===== src/rtl/program_sequencer.sv =====
// program_sequencer: run control and program counter for the single-cycle core.
// It owns the PC and the Start/Done handshake with the harness.
// It stalls the core across multi-cycle data-memory accesses.
// Exec_En is the commit strobe that gates register-file and memory writes.
// Optional feature: define SEQ_CYCLE_COUNT_EN to enable the saturating Cycle_Count.
module program_sequencer #(
    parameter int PC_W = 10
) (
    input  logic            Clk,
    input  logic            Reset_n,
    input  logic            Start,
    input  logic            Branch,
    input  logic            Branch_Cond,
    input  logic            Flag,
    input  logic [PC_W-1:0] Target,
    input  logic            Halt,
    input  logic            Mem_Access,
    input  logic            Mem_Ack,
    output logic [PC_W-1:0] PC,
    output logic            Exec_En,
    output logic            Mem_Req,
    output logic            Done,
    output logic [15:0]     Cycle_Count
);

    typedef enum logic [1:0] {
        IDLE     = 2'd0,
        RUN      = 2'd1,
        MEM_WAIT = 2'd2,
        DONE     = 2'd3
    } state_t;

    localparam logic [PC_W-1:0] PC_ONE = {{(PC_W-1){1'b0}}, 1'b1};

    state_t          state;
    state_t          state_nxt;
    logic [PC_W-1:0] pc_nxt;
    logic            launch;

    // Next-state, next-PC and the combinational strobes.
    // Halt outranks Mem_Access, and Mem_Access outranks Branch.
    // An illegal Branch+Mem_Access decode is therefore handled as a memory access.
    always_comb begin
        state_nxt = state;
        pc_nxt    = PC;
        Exec_En   = 1'b0;
        Mem_Req   = 1'b0;
        launch    = 1'b0;
        case (state)
            IDLE, DONE: begin
                if (Start) begin
                    state_nxt = RUN;
                    pc_nxt    = '0;
                    launch    = 1'b1;
                end
            end
            RUN: begin
                if (Halt) begin
                    Exec_En   = 1'b1;
                    state_nxt = DONE;
                end else if (Mem_Access) begin
                    state_nxt = MEM_WAIT;
                end else if (Branch && (!Branch_Cond || Flag)) begin
                    Exec_En = 1'b1;
                    pc_nxt  = Target;
                end else begin
                    Exec_En = 1'b1;
                    pc_nxt  = PC + PC_ONE;
                end
            end
            MEM_WAIT: begin
                Mem_Req = 1'b1;
                if (Mem_Ack) begin
                    Exec_En   = 1'b1;
                    pc_nxt    = PC + PC_ONE;
                    state_nxt = RUN;
                end
            end
            default: state_nxt = IDLE;
        endcase
    end

    // State, PC and the registered Done flag.
    // Done follows entry into DONE and clears on the relaunch edge.
    always_ff @(posedge Clk or negedge Reset_n) begin
        if (!Reset_n) begin
            state <= IDLE;
            PC    <= '0;
            Done  <= 1'b0;
        end else begin
            state <= state_nxt;
            PC    <= pc_nxt;
            Done  <= (state_nxt == DONE);
        end
    end

`ifdef SEQ_CYCLE_COUNT_EN
    logic [15:0] cycle_cnt;

    // Count cycles spent in RUN or MEM_WAIT, saturating at all-ones.
    // The count clears on launch and holds in DONE so the harness can read it.
    always_ff @(posedge Clk or negedge Reset_n) begin
        if (!Reset_n) begin
            cycle_cnt <= 16'h0000;
        end else if (launch) begin
            cycle_cnt <= 16'h0000;
        end else if ((state == RUN || state == MEM_WAIT) && cycle_cnt != 16'hFFFF) begin
            cycle_cnt <= cycle_cnt + 16'd1;
        end
    end

    assign Cycle_Count = cycle_cnt;
`else
    assign Cycle_Count = 16'h0000;
`endif

endmodule


===== config.mk =====
export PLATFORM = ihp-sg13g2
export DESIGN_NAME = program_sequencer
export DESIGN_NICKNAME = d
export VERILOG_FILES = /design/src/rtl/program_sequencer.sv
export SDC_FILE = /design/constraint.sdc
export NUM_CORES = 1
export LEC_CHECK = 0
export BUFFER_PORTS_ARGS = -buffer_cell sg13g2_buf_2
export CORE_AREA = 18 18 81 84
export DETAILED_ROUTE_END_ITERATION = 8
export DIE_AREA = 0 0 99 102
export GPL_ROUTABILITY_DRIVEN = 0
export PLACE_DENSITY = 0.8
export SLEW_MARGIN = 20
export SYNTH_ARGS = -nofsm -noshare
export SYNTH_HDL_FRONTEND = slang
export SYNTH_SLANG_ARGS = --single-unit

===== constraint.sdc =====
create_clock -name Clk -period 1.1 [get_ports Clk]
set_input_delay 0.055 -clock Clk [delete_from_list [all_inputs] [get_ports Clk]]
set_output_delay 0.055 -clock Clk [all_outputs]
set_load 0.01 [all_outputs]

==> flow_results.xml, run 1 <==
<?xml version="1.0" encoding="UTF-8"?>
<metrics>
  <group name="route">
    <metric name="maxUsedRoutingLayer" unit="">Metal4</metric>
    <metric name="wirelength_metal2" unit="µm">2130</metric>
    <metric name="drt-pass1-iter-count" unit="">5</metric>
    <metric name="metal3_wire_len" unit="µm">1700</metric>
    <metric name="detail_route.wirelength" unit="µm">3940</metric>
    <metric name="route.detailed.vias_per_inst" unit="">5.68</metric>
    <metric name="metal4RoutedLength" unit="µm">108</metric>
    <metric name="dr_total_vias" unit="">920</metric>
    <metric name="route.antenna.remaining_nets" unit="">0</metric>
    <metric name="routed_wire_length_per_instance" unit="µm">24.3</metric>
    <metric name="drt_iter0_drc" unit="">33</metric>
    <metric name="drc" unit="">0</metric>
  </group>
  <group name="synthesis">
    <metric name="netlist_top_cells_area" unit="">dfrbpq_1 39%, o21ai_1 11%, buf_1 7.1%, a22oi_1 6.0%, and2_1 4.5%</metric>
    <metric name="synth_commonest_cells" unit="">20 x o21ai_1, 16 x buf_1, 13 x dfrbpq_1</metric>
    <metric name="syn-instance-count" unit="">118</metric>
    <metric name="synth_area_per_cell" unit="µm²">13.8</metric>
    <metric name="synth_warnings" unit="">1</metric>
    <metric name="netlist-cell-type-count" unit="">26</metric>
    <metric name="syn-cell-area" unit="µm²">1630</metric>
    <metric name="synth_largest_area_cell" unit="">dfrbpq_1</metric>
    <metric name="synth.ff_latch_count" unit="">13</metric>
    <metric name="synthMostInstantiatedCell" unit="">o21ai_1</metric>
    <metric name="synth-seq-area-share" unit="%">39.2</metric>
    <metric name="post-synth-top-area-fraction" unit="%">39.2</metric>
    <metric name="synth_top_flop_cell" unit="">dfrbpq_1</metric>
  </group>
  <group name="sta">
    <metric name="timing.max_slew.rel_slack" unit="%">91.9</metric>
    <metric name="worstMarginPinSlew" unit="ns">0.202</metric>
    <metric name="final_report_max_slew_violation_count" unit="">0</metric>
    <metric name="setup_ws" unit="ns">0.0661</metric>
    <metric name="finalWorstPathRequiredPeriod" unit="ns">1.03</metric>
    <metric name="setup-violations-final" unit="">0</metric>
    <metric name="clock_skew" unit="ns">0.0131</metric>
    <metric name="max_freq" unit="MHz">967</metric>
    <metric name="timing_hold_violations_final" unit="">0</metric>
    <metric name="drv_fanout" unit="">0</metric>
    <metric name="post-route-period-util" unit="%">94.0</metric>
  </group>
  <group name="power_and_ir_drop">
    <metric name="total_switching_power" unit="W">0.000845</metric>
    <metric name="cell_internal_pwr" unit="W">0.00145</metric>
    <metric name="power.sequential.fraction" unit="%">47.2</metric>
    <metric name="sw_frac_of_total" unit="%">36.8</metric>
    <metric name="power.share.combinational" unit="%">45.7</metric>
    <metric name="power_density" unit="nW/µm²">1160</metric>
    <metric name="ir_drop" unit="mV">4.55</metric>
    <metric name="power.static_leakage" unit="nW">134</metric>
    <metric name="power.clock.fraction" unit="%">7.1</metric>
  </group>
  <group name="setup_path">
    <metric name="timing.critical_path.fanout_max" unit="">8</metric>
    <metric name="endpoint_kind" unit="">flip-flop</metric>
    <metric name="timing_worst_setup_path_type" unit="">reg2reg</metric>
    <metric name="crit_path_start_kind" unit="">flip-flop</metric>
    <metric name="cp.required" unit="ns">1.13</metric>
    <metric name="cp.arrival" unit="ns">1.07</metric>
  </group>
  <group name="min_path">
    <metric name="hold_class" unit="">in2reg</metric>
  </group>
  <group name="placement">
    <metric name="io_buffer_count" unit="">31</metric>
    <metric name="placed_area" unit="µm²">1900</metric>
    <metric name="post-place-ws" unit="ns">0.0383</metric>
    <metric name="dp_hpwl" unit="µm">3210</metric>
  </group>
  <group name="cts">
    <metric name="tritoncts" unit="">built</metric>
    <metric name="cts-buffers-inserted" unit="">3</metric>
    <metric name="htree_levels" unit="">1</metric>
    <metric name="clkLatencyLatePin" unit="ns">0.18</metric>
    <metric name="worst_setup_hold_path_clk_slew" unit="ns">0.09</metric>
    <metric name="max-clock-path-buffers" unit="">2</metric>
    <metric name="clkSinkCount" unit="">13</metric>
    <metric name="cts_hold_buf" unit="">0</metric>
    <metric name="cts.root.buffer_cell" unit="">buf_2</metric>
  </group>
  <group name="global_route">
    <metric name="grt_max_degree" unit="">9</metric>
    <metric name="grt_first_pass_wirelength" unit="µm">6070</metric>
    <metric name="grt_antenna_before_repair" unit="">0</metric>
    <metric name="grt_usage" unit="%">5.57</metric>
    <metric name="first_global_vias" unit="">900</metric>
    <metric name="globalRoute.totalOverflow" unit="">0</metric>
  </group>
  <group name="floorplan">
    <metric name="fp.coreArea" unit="µm²">4010</metric>
    <metric name="design.die.area" unit="µm²">10100</metric>
    <metric name="floorplan.initialDensity" unit="%">40.5</metric>
    <metric name="chipWidth" unit="µm">99</metric>
    <metric name="dieHeight" unit="µm">102</metric>
    <metric name="nWellTaps" unit="">0</metric>
    <metric name="floorplan.rows" unit="">17</metric>
    <metric name="io_pins" unit="">48</metric>
  </group>
  <group name="cells_and_area">
    <metric name="final_cell_area" unit="µm²">1980</metric>
    <metric name="layout.core_utilization" unit="%">49.3</metric>
    <metric name="final_layout_size_suffix_gt1_share" unit="%">27.8</metric>
    <metric name="insertedDiodeCount" unit="">0</metric>
    <metric name="fin_nets" unit="">182</metric>
    <metric name="area_growth_syn_to_layout" unit="%">21.7</metric>
  </group>
  <group name="flow_run">
    <metric name="drv_cap" unit="">0</metric>
  </group>
  <group name="run_status">
    <metric name="status" unit="">finished, final reports clean</metric>
  </group>
</metrics>
[layout by cell type, fill, tap and decap left out, types with 2 or more instances in the layout]
master    instances
buf_2            36
o21ai_1          20
tielo            16
buf_1            12
dfrbpq_1         10
nor2_1           10
a22oi_1           9
nand2_1           9
and2_1            8
nand3_1           4
dfrbpq_2          3
nor2b_1           3
nand2b_1          3
inv_1             3
a21oi_1           3
nand4_1           2
nor3_2            2
[worst max-delay path: stages (launching register included)]
cell and delay, ns:
dfrbpq_2 0.26, nor2b_1 0.14, and3_1 0.14, buf_2 0.11, a22oi_1 0.10, o21ai_1 0.13
[power by group through the flow]
| stage | sequential (W) | clock [W] | combinational (W) |
|---|---|---|---|
| 2_1_floorplan | 0.00110 | 0 | 0.000671 |
| 3_3_place_gp | 0.00108 | 0 | 0.000940 |
| 3_5_place_dp | 0.00110 | 0 | 0.000968 |
| 4_1_cts | 0.00108 | 0.000167 | 0.000979 |
| 5_1_grt | 0.00111 | 0.000189 | 0.00119 |
| 6_report | 0.00108 | 0.000162 | 0.00105 |
[sequential cells by signal (all words and copies together), names as in the netlist]
| signal | count |
|---|---|
| PC | 10 |
| state | 2 |
| Done | 1 |
[cell type report]
type	instances	area, µm²
fillers	254	2030
multi-input cells	81	775
tie cells	16	116
inverters	2	10.9
flip-flops and latches	13	642
clock buffers	3	27.2
clock inverters	1	5.44
repair buffers	46	401
[through the flow]
step / hold WS, ns / cells / setup TNS [ns] / power (W)
2_1_floorplan: 0.152 / 133 / 0 / 0.00177
3_3_place_gp: 0.270 / 154 / 0 / 0.00202
3_5_place_dp: 0.269 / 154 / 0 / 0.00206
4_1_cts: 0.0655 / 158 / -0.00313 / 0.00222
5_1_grt: 0.0608 / 162 / -0.0722 / 0.00248
6_report: 0.0689 / 162 / 0 / 0.00230
[what timing repair did]
item                       in CTS  in global routing
pin swaps                       0                  1
setup endpoints to repair       2                 10
setup buffers                   0                  4
gates resized for setup         0                  7
cloned                          0                  0
[logic make-up after synthesis]
| family | Yosys count | synth area share (%) |
|---|---|---|
| other cells | 1 | 0.447 |
| flops | 13 | 39.2 |
| compound gates | 34 | 20.6 |
| mux | 1 | 1.12 |
| xor+xnor | 1 | 0.893 |
| simple gates | 45 | 25.0 |
| buf+inv | 23 | 12.7 |
[final timing paths]
kind	from	end	slack (ns)	cells after the start
max in group asynchronous	Reset_n	PC[2]	0.70	2
worst min register to register	PC[9]	PC[9]	0.32	2
worst min-delay path	Target[0]	PC[0]	0.07	3
min in group asynchronous	Reset_n	state[1]	0.11	1
worst max register to register	state[0]	PC[2]	0.07	5
worst max-delay path	state[0]	PC[2]	0.07	5
[metal layers]
layer | up-vias | global-route usage [%]
Metal1 | 476 | -
Metal2 | 422 | 14.8
Metal3 | 22 | 8.18
Metal4 | 0 | 0
Metal5 | - | 0
No activity file was read; power rests on OpenSTA's default activity.
==> run 2, diff against run 1 <==
--- a/config.mk
+++ b/config.mk
@@ -5,12 +5,14 @@
 export SDC_FILE = /design/constraint.sdc
 export NUM_CORES = 1
 export LEC_CHECK = 0
+export ABC_AREA = 1
 export BUFFER_PORTS_ARGS = -buffer_cell sg13g2_buf_2
 export CORE_AREA = 18 18 81 84
+export CTS_CLUSTER_DIAMETER = 30
 export DETAILED_ROUTE_END_ITERATION = 8
 export DIE_AREA = 0 0 99 102
 export GPL_ROUTABILITY_DRIVEN = 0
-export PLACE_DENSITY = 0.8
+export PLACE_DENSITY = 0.77
 export SLEW_MARGIN = 20
 export SYNTH_ARGS = -nofsm -noshare
 export SYNTH_HDL_FRONTEND = slang
==> flow_results.xml, run 2 <==
<?xml version="1.0" encoding="UTF-8"?>
<metrics>
  <group name="floorplan">
    <metric name="fp.coreArea" unit="µm²">4010</metric>
    <metric name="io_pins" unit="">48</metric>
    <metric name="dieHeight" unit="µm">102</metric>
    <metric name="design.die.area" unit="µm²">10100</metric>
    <metric name="floorplan.rows" unit="">17</metric>
    <metric name="chipWidth" unit="µm">99</metric>
    <metric name="floorplan.initialDensity" unit="%">38.0</metric>
    <metric name="nWellTaps" unit="">0</metric>
  </group>
  <group name="cells_and_area">
    <metric name="layout.core_utilization" unit="%">49.0</metric>
    <metric name="insertedDiodeCount" unit="">0</metric>
    <metric name="final_layout_size_suffix_gt1_share" unit="%">32.0</metric>
    <metric name="area_growth_syn_to_layout" unit="%">28.8</metric>
    <metric name="leading_cell_type_in_the_layout_fill_and_taps_excluded" unit="">buf_2</metric>
    <metric name="number_of_flip_flops_under_the_largest_register_name" unit="">10</metric>
    <metric name="registers.top_by_ff_count" unit="">PC</metric>
    <metric name="most-common-layout-cells" unit="">37 x buf_2, 22 x inv_1, 16 x tielo</metric>
    <metric name="fillCellCount" unit="">265</metric>
    <metric name="fin_nets" unit="">189</metric>
    <metric name="top_regs" unit="">PC: 10 flops, state: 2 flops, Done: 1 flops</metric>
  </group>
  <group name="setup_path">
    <metric name="critical_path.cell_chain" unit="">nand2_2, nor3_2, nand3_1, nor3_2, nand2_2, nand2_2, nand3_1, a21oi_2</metric>
    <metric name="cp.buffers_inverters" unit="">0</metric>
    <metric name="worst_path_largest_cell_delay" unit="ns">0.22</metric>
    <metric name="worstSetupPathDepth" unit="">8</metric>
    <metric name="cp.arrival" unit="ns">1.16</metric>
    <metric name="endpoint_kind" unit="">flip-flop</metric>
    <metric name="crit_slowest_cell" unit="">dfrbpq_2</metric>
    <metric name="cp_common_cell" unit="">nand2_2</metric>
    <metric name="timing.critical_path.fanout_max" unit="">3</metric>
    <metric name="ff_to_ff_path_depth" unit="">8</metric>
    <metric name="cp.required" unit="ns">1.16</metric>
    <metric name="timing_worst_setup_path_type" unit="">reg2reg</metric>
    <metric name="cell_family_with_most_cp_delay" unit="">simple AND/OR/NAND/NOR gates</metric>
    <metric name="crit_path_start_kind" unit="">flip-flop</metric>
  </group>
  <group name="sta">
    <metric name="post-route-period-util" unit="%">100</metric>
    <metric name="hold_slack" unit="ns">0.0621</metric>
    <metric name="timing.max_slew.rel_slack" unit="%">91.2</metric>
    <metric name="final_report_max_slew_violation_count" unit="">0</metric>
    <metric name="clock_skew" unit="ns">0.00648</metric>
    <metric name="max_freq" unit="MHz">909</metric>
    <metric name="finalWorstPathRequiredPeriod" unit="ns">1.10</metric>
    <metric name="setup-violations-final" unit="">1</metric>
    <metric name="rsz0062_at_grt" unit="">yes</metric>
    <metric name="setup_ws" unit="ns">-0.000715</metric>
    <metric name="timing_hold_violations_final" unit="">0</metric>
    <metric name="drv_fanout" unit="">0</metric>
    <metric name="worstMarginPinSlew" unit="ns">0.222</metric>
  </group>
  <group name="route">
    <metric name="dr_total_vias" unit="">888</metric>
    <metric name="drt-pass1-iter-count" unit="">4</metric>
    <metric name="drt_iter0_drc" unit="">38</metric>
    <metric name="route.detailed.vias_per_inst" unit="">5.25</metric>
    <metric name="drc" unit="">0</metric>
    <metric name="routed_wire_length_per_instance" unit="µm">22.2</metric>
    <metric name="route.antenna.remaining_nets" unit="">0</metric>
    <metric name="detail_route.wirelength" unit="µm">3750</metric>
  </group>
  <group name="placement">
    <metric name="dp_hpwl" unit="µm">3030</metric>
    <metric name="io_buffer_count" unit="">31</metric>
  </group>
  <group name="cts">
    <metric name="cts.root.buffer_cell" unit="">buf_2</metric>
    <metric name="clkSinkCount" unit="">13</metric>
    <metric name="htree_levels" unit="">1</metric>
    <metric name="cts_hold_buf" unit="">0</metric>
    <metric name="clkLatencyLatePin" unit="ns">0.18</metric>
    <metric name="tritoncts" unit="">built</metric>
    <metric name="cts-buffers-inserted" unit="">3</metric>
    <metric name="max-clock-path-buffers" unit="">2</metric>
    <metric name="worst_setup_hold_path_clk_slew" unit="ns">0.08</metric>
  </group>
  <group name="synthesis">
    <metric name="synth_area_per_cell" unit="µm²">12.6</metric>
    <metric name="synth_commonest_cells" unit="">21 x inv_1, 17 x buf_1, 14 x a21oi_1</metric>
    <metric name="syn-instance-count" unit="">121</metric>
    <metric name="post-synth-top-area-fraction" unit="%">41.8</metric>
    <metric name="synth_top_flop_cell" unit="">dfrbpq_1</metric>
    <metric name="synth.ff_latch_count" unit="">13</metric>
    <metric name="synth-seq-area-share" unit="%">41.8</metric>
    <metric name="netlist_top_cells_area" unit="">dfrbpq_1 42%, a21oi_1 8.3%, buf_1 8.1%, inv_1 7.5%, nand3_1 6.5%</metric>
    <metric name="synth_largest_area_cell" unit="">dfrbpq_1</metric>
    <metric name="netlist-cell-type-count" unit="">18</metric>
    <metric name="syn-cell-area" unit="µm²">1520</metric>
    <metric name="synth_warnings" unit="">1</metric>
    <metric name="synthMostInstantiatedCell" unit="">inv_1</metric>
  </group>
  <group name="min_path">
    <metric name="hold_class" unit="">in2reg</metric>
    <metric name="timing.hold.worst_path_depth" unit="">3</metric>
  </group>
  <group name="global_route">
    <metric name="grt_antenna_before_repair" unit="">0</metric>
    <metric name="grt_first_pass_wirelength" unit="µm">5700</metric>
    <metric name="grt_usage" unit="%">5.16</metric>
    <metric name="first_global_vias" unit="">867</metric>
    <metric name="globalRoute.totalOverflow" unit="">0</metric>
    <metric name="grt_max_degree" unit="">9</metric>
  </group>
  <group name="flow_run">
    <metric name="drv_cap" unit="">0</metric>
  </group>
  <group name="run_status">
    <metric name="violated_checks" unit="">negative setup slack</metric>
    <metric name="status" unit="">finished, violations left</metric>
  </group>
  <group name="power_and_ir_drop">
    <metric name="ir_drop" unit="mV">11.0</metric>
    <metric name="power_density" unit="nW/µm²">1180</metric>
    <metric name="post-layout-total-power" unit="W">0.00233</metric>
    <metric name="power.static_leakage" unit="nW">133</metric>
  </group>
</metrics>
[run 2: area by class of cell]
class                      count  area [µm²]  share of cell area (%)
inverter                      23         129                    6.56
sequential                    13         642                    32.7
clock inverter                 1        5.44                   0.277
timing repair buffer          48         425                    21.6
clock buffer                   3        27.2                    1.39
tie                           16         116                    5.91
multi-input combinational     65         619                    31.5
[run 2: path summary, 6_finish.rpt]
check                                from        to  slack [ns]
worst max-delay path                PC[1]     PC[9]     -0.0007
worst min-delay path            Target[3]     PC[3]        0.06
worst max register to register      PC[1]     PC[9]     -0.0007
worst min register to register      PC[3]     PC[3]        0.33
max in group asynchronous         Reset_n     PC[6]        0.71
min in group asynchronous         Reset_n  state[0]        0.10
[run 2: cells by family (layout without fill, tap and decap cells)]
| group | after synthesis | in the layout | share of synthesized area [%] |
|---|---|---|---|
| DFF | 13 | 13 | 41.8 |
| buffers and inverters | 42 | 75 | 18.5 |
| AOI/OAI and AO/OA | 29 | 29 | 18.7 |
| and+or+nand+nor | 36 | 36 | 20.6 |
| other | 1 | 16 | 0.476 |
[run 2: report_power, final]
group	internal (W)	switching, W
combinational	0.000463	0.000623
clock	0.0000578	0.000104
sequential	0.000978	0.0000997
[run 2: worst min-delay path, cell delays in order]
cell and delay [ns]:
buf_2 0.06, a21oi_1 0.06, a22oi_1 0.04
[run 2: per-stage QoR]
step                setup slack [ns]  cells  setup TNS [ns]  area (µm²)
finish                     -0.000715    169       -0.000715        1960
global route                  -0.102    169          -0.574        1960
CTS                         -0.00808    163        -0.00808        1890
detailed placement           -0.0148    156         -0.0148        1830
global placement              0.0586    156               0        1830
floorplan                     0.0718    136               0        1630
[run 2: repair_timing]
action	in CTS	in global routing
setup buffers	3	8
gates resized for setup	3	7
pin swaps	2	4
setup endpoints to repair	9	11
[run 2: routing by layer]
layer	wire, µm	vias up	GRT usage, %
Metal1	-	466	-
Metal2	2120	389	14.0
Metal3	1480	33	7.17
Metal4	151	0	0.235
Metal5	0	-	0
==> run 3, diff against run 2 <==
--- a/config.mk
+++ b/config.mk
@@ -13,6 +13,7 @@
 export DIE_AREA = 0 0 99 102
 export GPL_ROUTABILITY_DRIVEN = 0
 export PLACE_DENSITY = 0.77
+export REMOVE_ABC_BUFFERS = 1
 export SLEW_MARGIN = 20
 export SYNTH_ARGS = -nofsm -noshare
 export SYNTH_HDL_FRONTEND = slang
==> flow_results.xml, run 3 (synthesis gave the netlist of run 2 again) <==
<?xml version="1.0" encoding="UTF-8"?>
<metrics>
  <group name="sta">
    <metric name="post-route-period-util" unit="%">105</metric>
    <metric name="final_report_max_slew_violation_count" unit="">0</metric>
    <metric name="setup_ws" unit="ns">-0.0503</metric>
    <metric name="setup-violations-final" unit="">1</metric>
    <metric name="timing.max_slew.rel_slack" unit="%">91.9</metric>
    <metric name="rsz0062_at_grt" unit="">yes</metric>
    <metric name="drv_fanout" unit="">0</metric>
    <metric name="clock_skew" unit="ns">0.0122</metric>
    <metric name="finalWorstPathRequiredPeriod" unit="ns">1.15</metric>
    <metric name="worstMarginPinSlew" unit="ns">0.202</metric>
    <metric name="max_freq" unit="MHz">869</metric>
    <metric name="timing_hold_violations_final" unit="">0</metric>
  </group>
  <group name="setup_path">
    <metric name="timing.critical_path.fanout_max" unit="">2</metric>
    <metric name="timing_worst_setup_path_type" unit="">reg2out</metric>
    <metric name="cp.arrival" unit="ns">1.10</metric>
    <metric name="ff_to_ff_path_depth" unit="">8</metric>
    <metric name="crit_slowest_cell" unit="">dfrbpq_1</metric>
    <metric name="endpoint_kind" unit="">primary output</metric>
    <metric name="worst_path_largest_cell_delay" unit="ns">0.22</metric>
    <metric name="crit_path_start_kind" unit="">flip-flop</metric>
    <metric name="critical_path.cell_chain" unit="">buf_1, buf_1, buf_1, buf_1, buf_1, buf_1, buf_1, buf_1, buf_1, buf_2</metric>
    <metric name="cp_common_cell" unit="">buf_1</metric>
    <metric name="cp.required" unit="ns">1.04</metric>
  </group>
  <group name="cells_and_area">
    <metric name="fin_nets" unit="">199</metric>
    <metric name="leading_cell_type_in_the_layout_fill_and_taps_excluded" unit="">buf_2</metric>
    <metric name="top_regs" unit="">PC: 10 flops, state: 2 flops, Done: 1 flops</metric>
    <metric name="insertedDiodeCount" unit="">0</metric>
    <metric name="area_growth_syn_to_layout" unit="%">33.3</metric>
    <metric name="registers.top_by_ff_count" unit="">PC</metric>
    <metric name="final_layout_size_suffix_gt1_share" unit="%">28.5</metric>
    <metric name="most-common-layout-cells" unit="">34 x buf_2, 24 x buf_1, 22 x inv_1</metric>
    <metric name="fillCellCount" unit="">254</metric>
    <metric name="final_cell_area" unit="µm²">2030</metric>
    <metric name="number_of_flip_flops_under_the_largest_register_name" unit="">10</metric>
  </group>
  <group name="power_and_ir_drop">
    <metric name="ir_drop" unit="mV">9.53</metric>
    <metric name="power.static_leakage" unit="nW">131</metric>
    <metric name="power_density" unit="nW/µm²">1170</metric>
  </group>
  <group name="route">
    <metric name="drt-pass1-iter-count" unit="">4</metric>
    <metric name="metal3_wire_len" unit="µm">1790</metric>
    <metric name="detail_route.wirelength" unit="µm">3710</metric>
    <metric name="drc" unit="">0</metric>
    <metric name="wirelength_metal2" unit="µm">1850</metric>
    <metric name="dr_total_vias" unit="">865</metric>
    <metric name="drt_iter0_drc" unit="">34</metric>
    <metric name="route.detailed.vias_per_inst" unit="">4.83</metric>
    <metric name="route.antenna.remaining_nets" unit="">0</metric>
    <metric name="metal4RoutedLength" unit="µm">76</metric>
    <metric name="routed_wire_length_per_instance" unit="µm">20.7</metric>
  </group>
  <group name="global_route">
    <metric name="grt_antenna_before_repair" unit="">0</metric>
    <metric name="grt_usage" unit="%">4.90</metric>
    <metric name="grt_first_pass_wirelength" unit="µm">5480</metric>
    <metric name="grt_max_degree" unit="">9</metric>
    <metric name="globalRoute.totalOverflow" unit="">0</metric>
    <metric name="first_global_vias" unit="">868</metric>
  </group>
  <group name="floorplan">
    <metric name="floorplan.initialDensity" unit="%">38.0</metric>
    <metric name="nWellTaps" unit="">0</metric>
    <metric name="io_pins" unit="">48</metric>
    <metric name="fp.coreArea" unit="µm²">4010</metric>
    <metric name="dieHeight" unit="µm">102</metric>
    <metric name="floorplan.rows" unit="">17</metric>
    <metric name="design.die.area" unit="µm²">10100</metric>
    <metric name="chipWidth" unit="µm">99</metric>
  </group>
  <group name="placement">
    <metric name="post-place-ws" unit="ns">0.0147</metric>
    <metric name="placed_area" unit="µm²">1830</metric>
    <metric name="io_buffer_count" unit="">31</metric>
    <metric name="dp_hpwl" unit="µm">2900</metric>
  </group>
  <group name="cts">
    <metric name="htree_levels" unit="">1</metric>
    <metric name="worst_setup_hold_path_clk_slew" unit="ns">0.09</metric>
    <metric name="clkLatencyLatePin" unit="ns">0.18</metric>
    <metric name="clkSinkCount" unit="">13</metric>
    <metric name="cts-buffers-inserted" unit="">3</metric>
    <metric name="max-clock-path-buffers" unit="">2</metric>
    <metric name="cts.root.buffer_cell" unit="">buf_2</metric>
    <metric name="tritoncts" unit="">built</metric>
  </group>
  <group name="flow_run">
    <metric name="drv_cap" unit="">0</metric>
  </group>
  <group name="min_path">
    <metric name="timing.hold.worst_path_depth" unit="">3</metric>
    <metric name="hold_class" unit="">in2reg</metric>
  </group>
  <group name="run_status">
    <metric name="status" unit="">finished, violations left</metric>
    <metric name="violated_checks" unit="">negative setup slack</metric>
  </group>
</metrics>
[run 3: critical path: cells and delay by family, from the launching register on]
kind,cells,cell delay [ns]
buffers and inverters,10,0.69
DFF,1,0.22
[run 3: path summary, 6_finish.rpt]
kind | start | to | slack (ns)
max in group asynchronous | Reset_n | PC[6] | 0.70
min reg2reg | PC[9] | PC[9] | 0.32
min in group asynchronous | Reset_n | Done | 0.12
min | Target[3] | PC[3] | 0.06
max reg2reg | PC[2] | PC[8] | 0.01
max | PC[2] | PC[2] | -0.05
[run 3: area by class of cell]
class / instances / area, µm² / share of cell area [%]
clock buffer: 3 / 27.2 / 1.34
clock inverter: 1 / 5.44 / 0.268
inverter: 23 / 129 / 6.34
multi-input combinational: 65 / 615 / 30.3
sequential: 13 / 640 / 31.5
tie: 16 / 116 / 5.71
timing repair buffer: 58 / 499 / 24.6
[run 3: where the power goes]
part / internal [W] / switching, W / total [W]
Sequential: 0.000974 / 0.0000955 / 0.00107
Combinational: 0.000517 / 0.000637 / 0.00115
Clock: 0.0000579 / 0.000103 / 0.000161
[run 3: routing by layer]
metal   part of all wire (%)  vias to the layer above  global-route usage [%]
Metal5                     0                        -                       0
Metal4                   2.0                        0                       0
Metal3                    48                       20                    8.44
Metal2                    50                      360                    11.4
Metal1                     -                      485                       -
[run 3: repair_timing]
action	in CTS	in global routing
hold buffers	0	0
setup endpoints to repair	6	10
setup buffers	4	14
pin swaps	3	4
resized for setup	1	11
hold endpoints to repair	0	0
[run 3: through the flow]
step | utilization, % | TNS, ns | instances | hold slack, ns | total power (W)
global route | 50.7 | -0.333 | 179 | 0.0561 | 0.00255
finish | 50.7 | -0.0503 | 179 | 0.0624 | 0.00238
CTS | 47.2 | -0.0606 | 165 | 0.0675 | 0.00220
detailed placement | 45.6 | 0 | 157 | 0.263 | 0.00203
global placement | 45.6 | 0 | 157 | 0.263 | 0.00201
floorplan | - | -0.317 | 117 | 0.152 | 0.00165
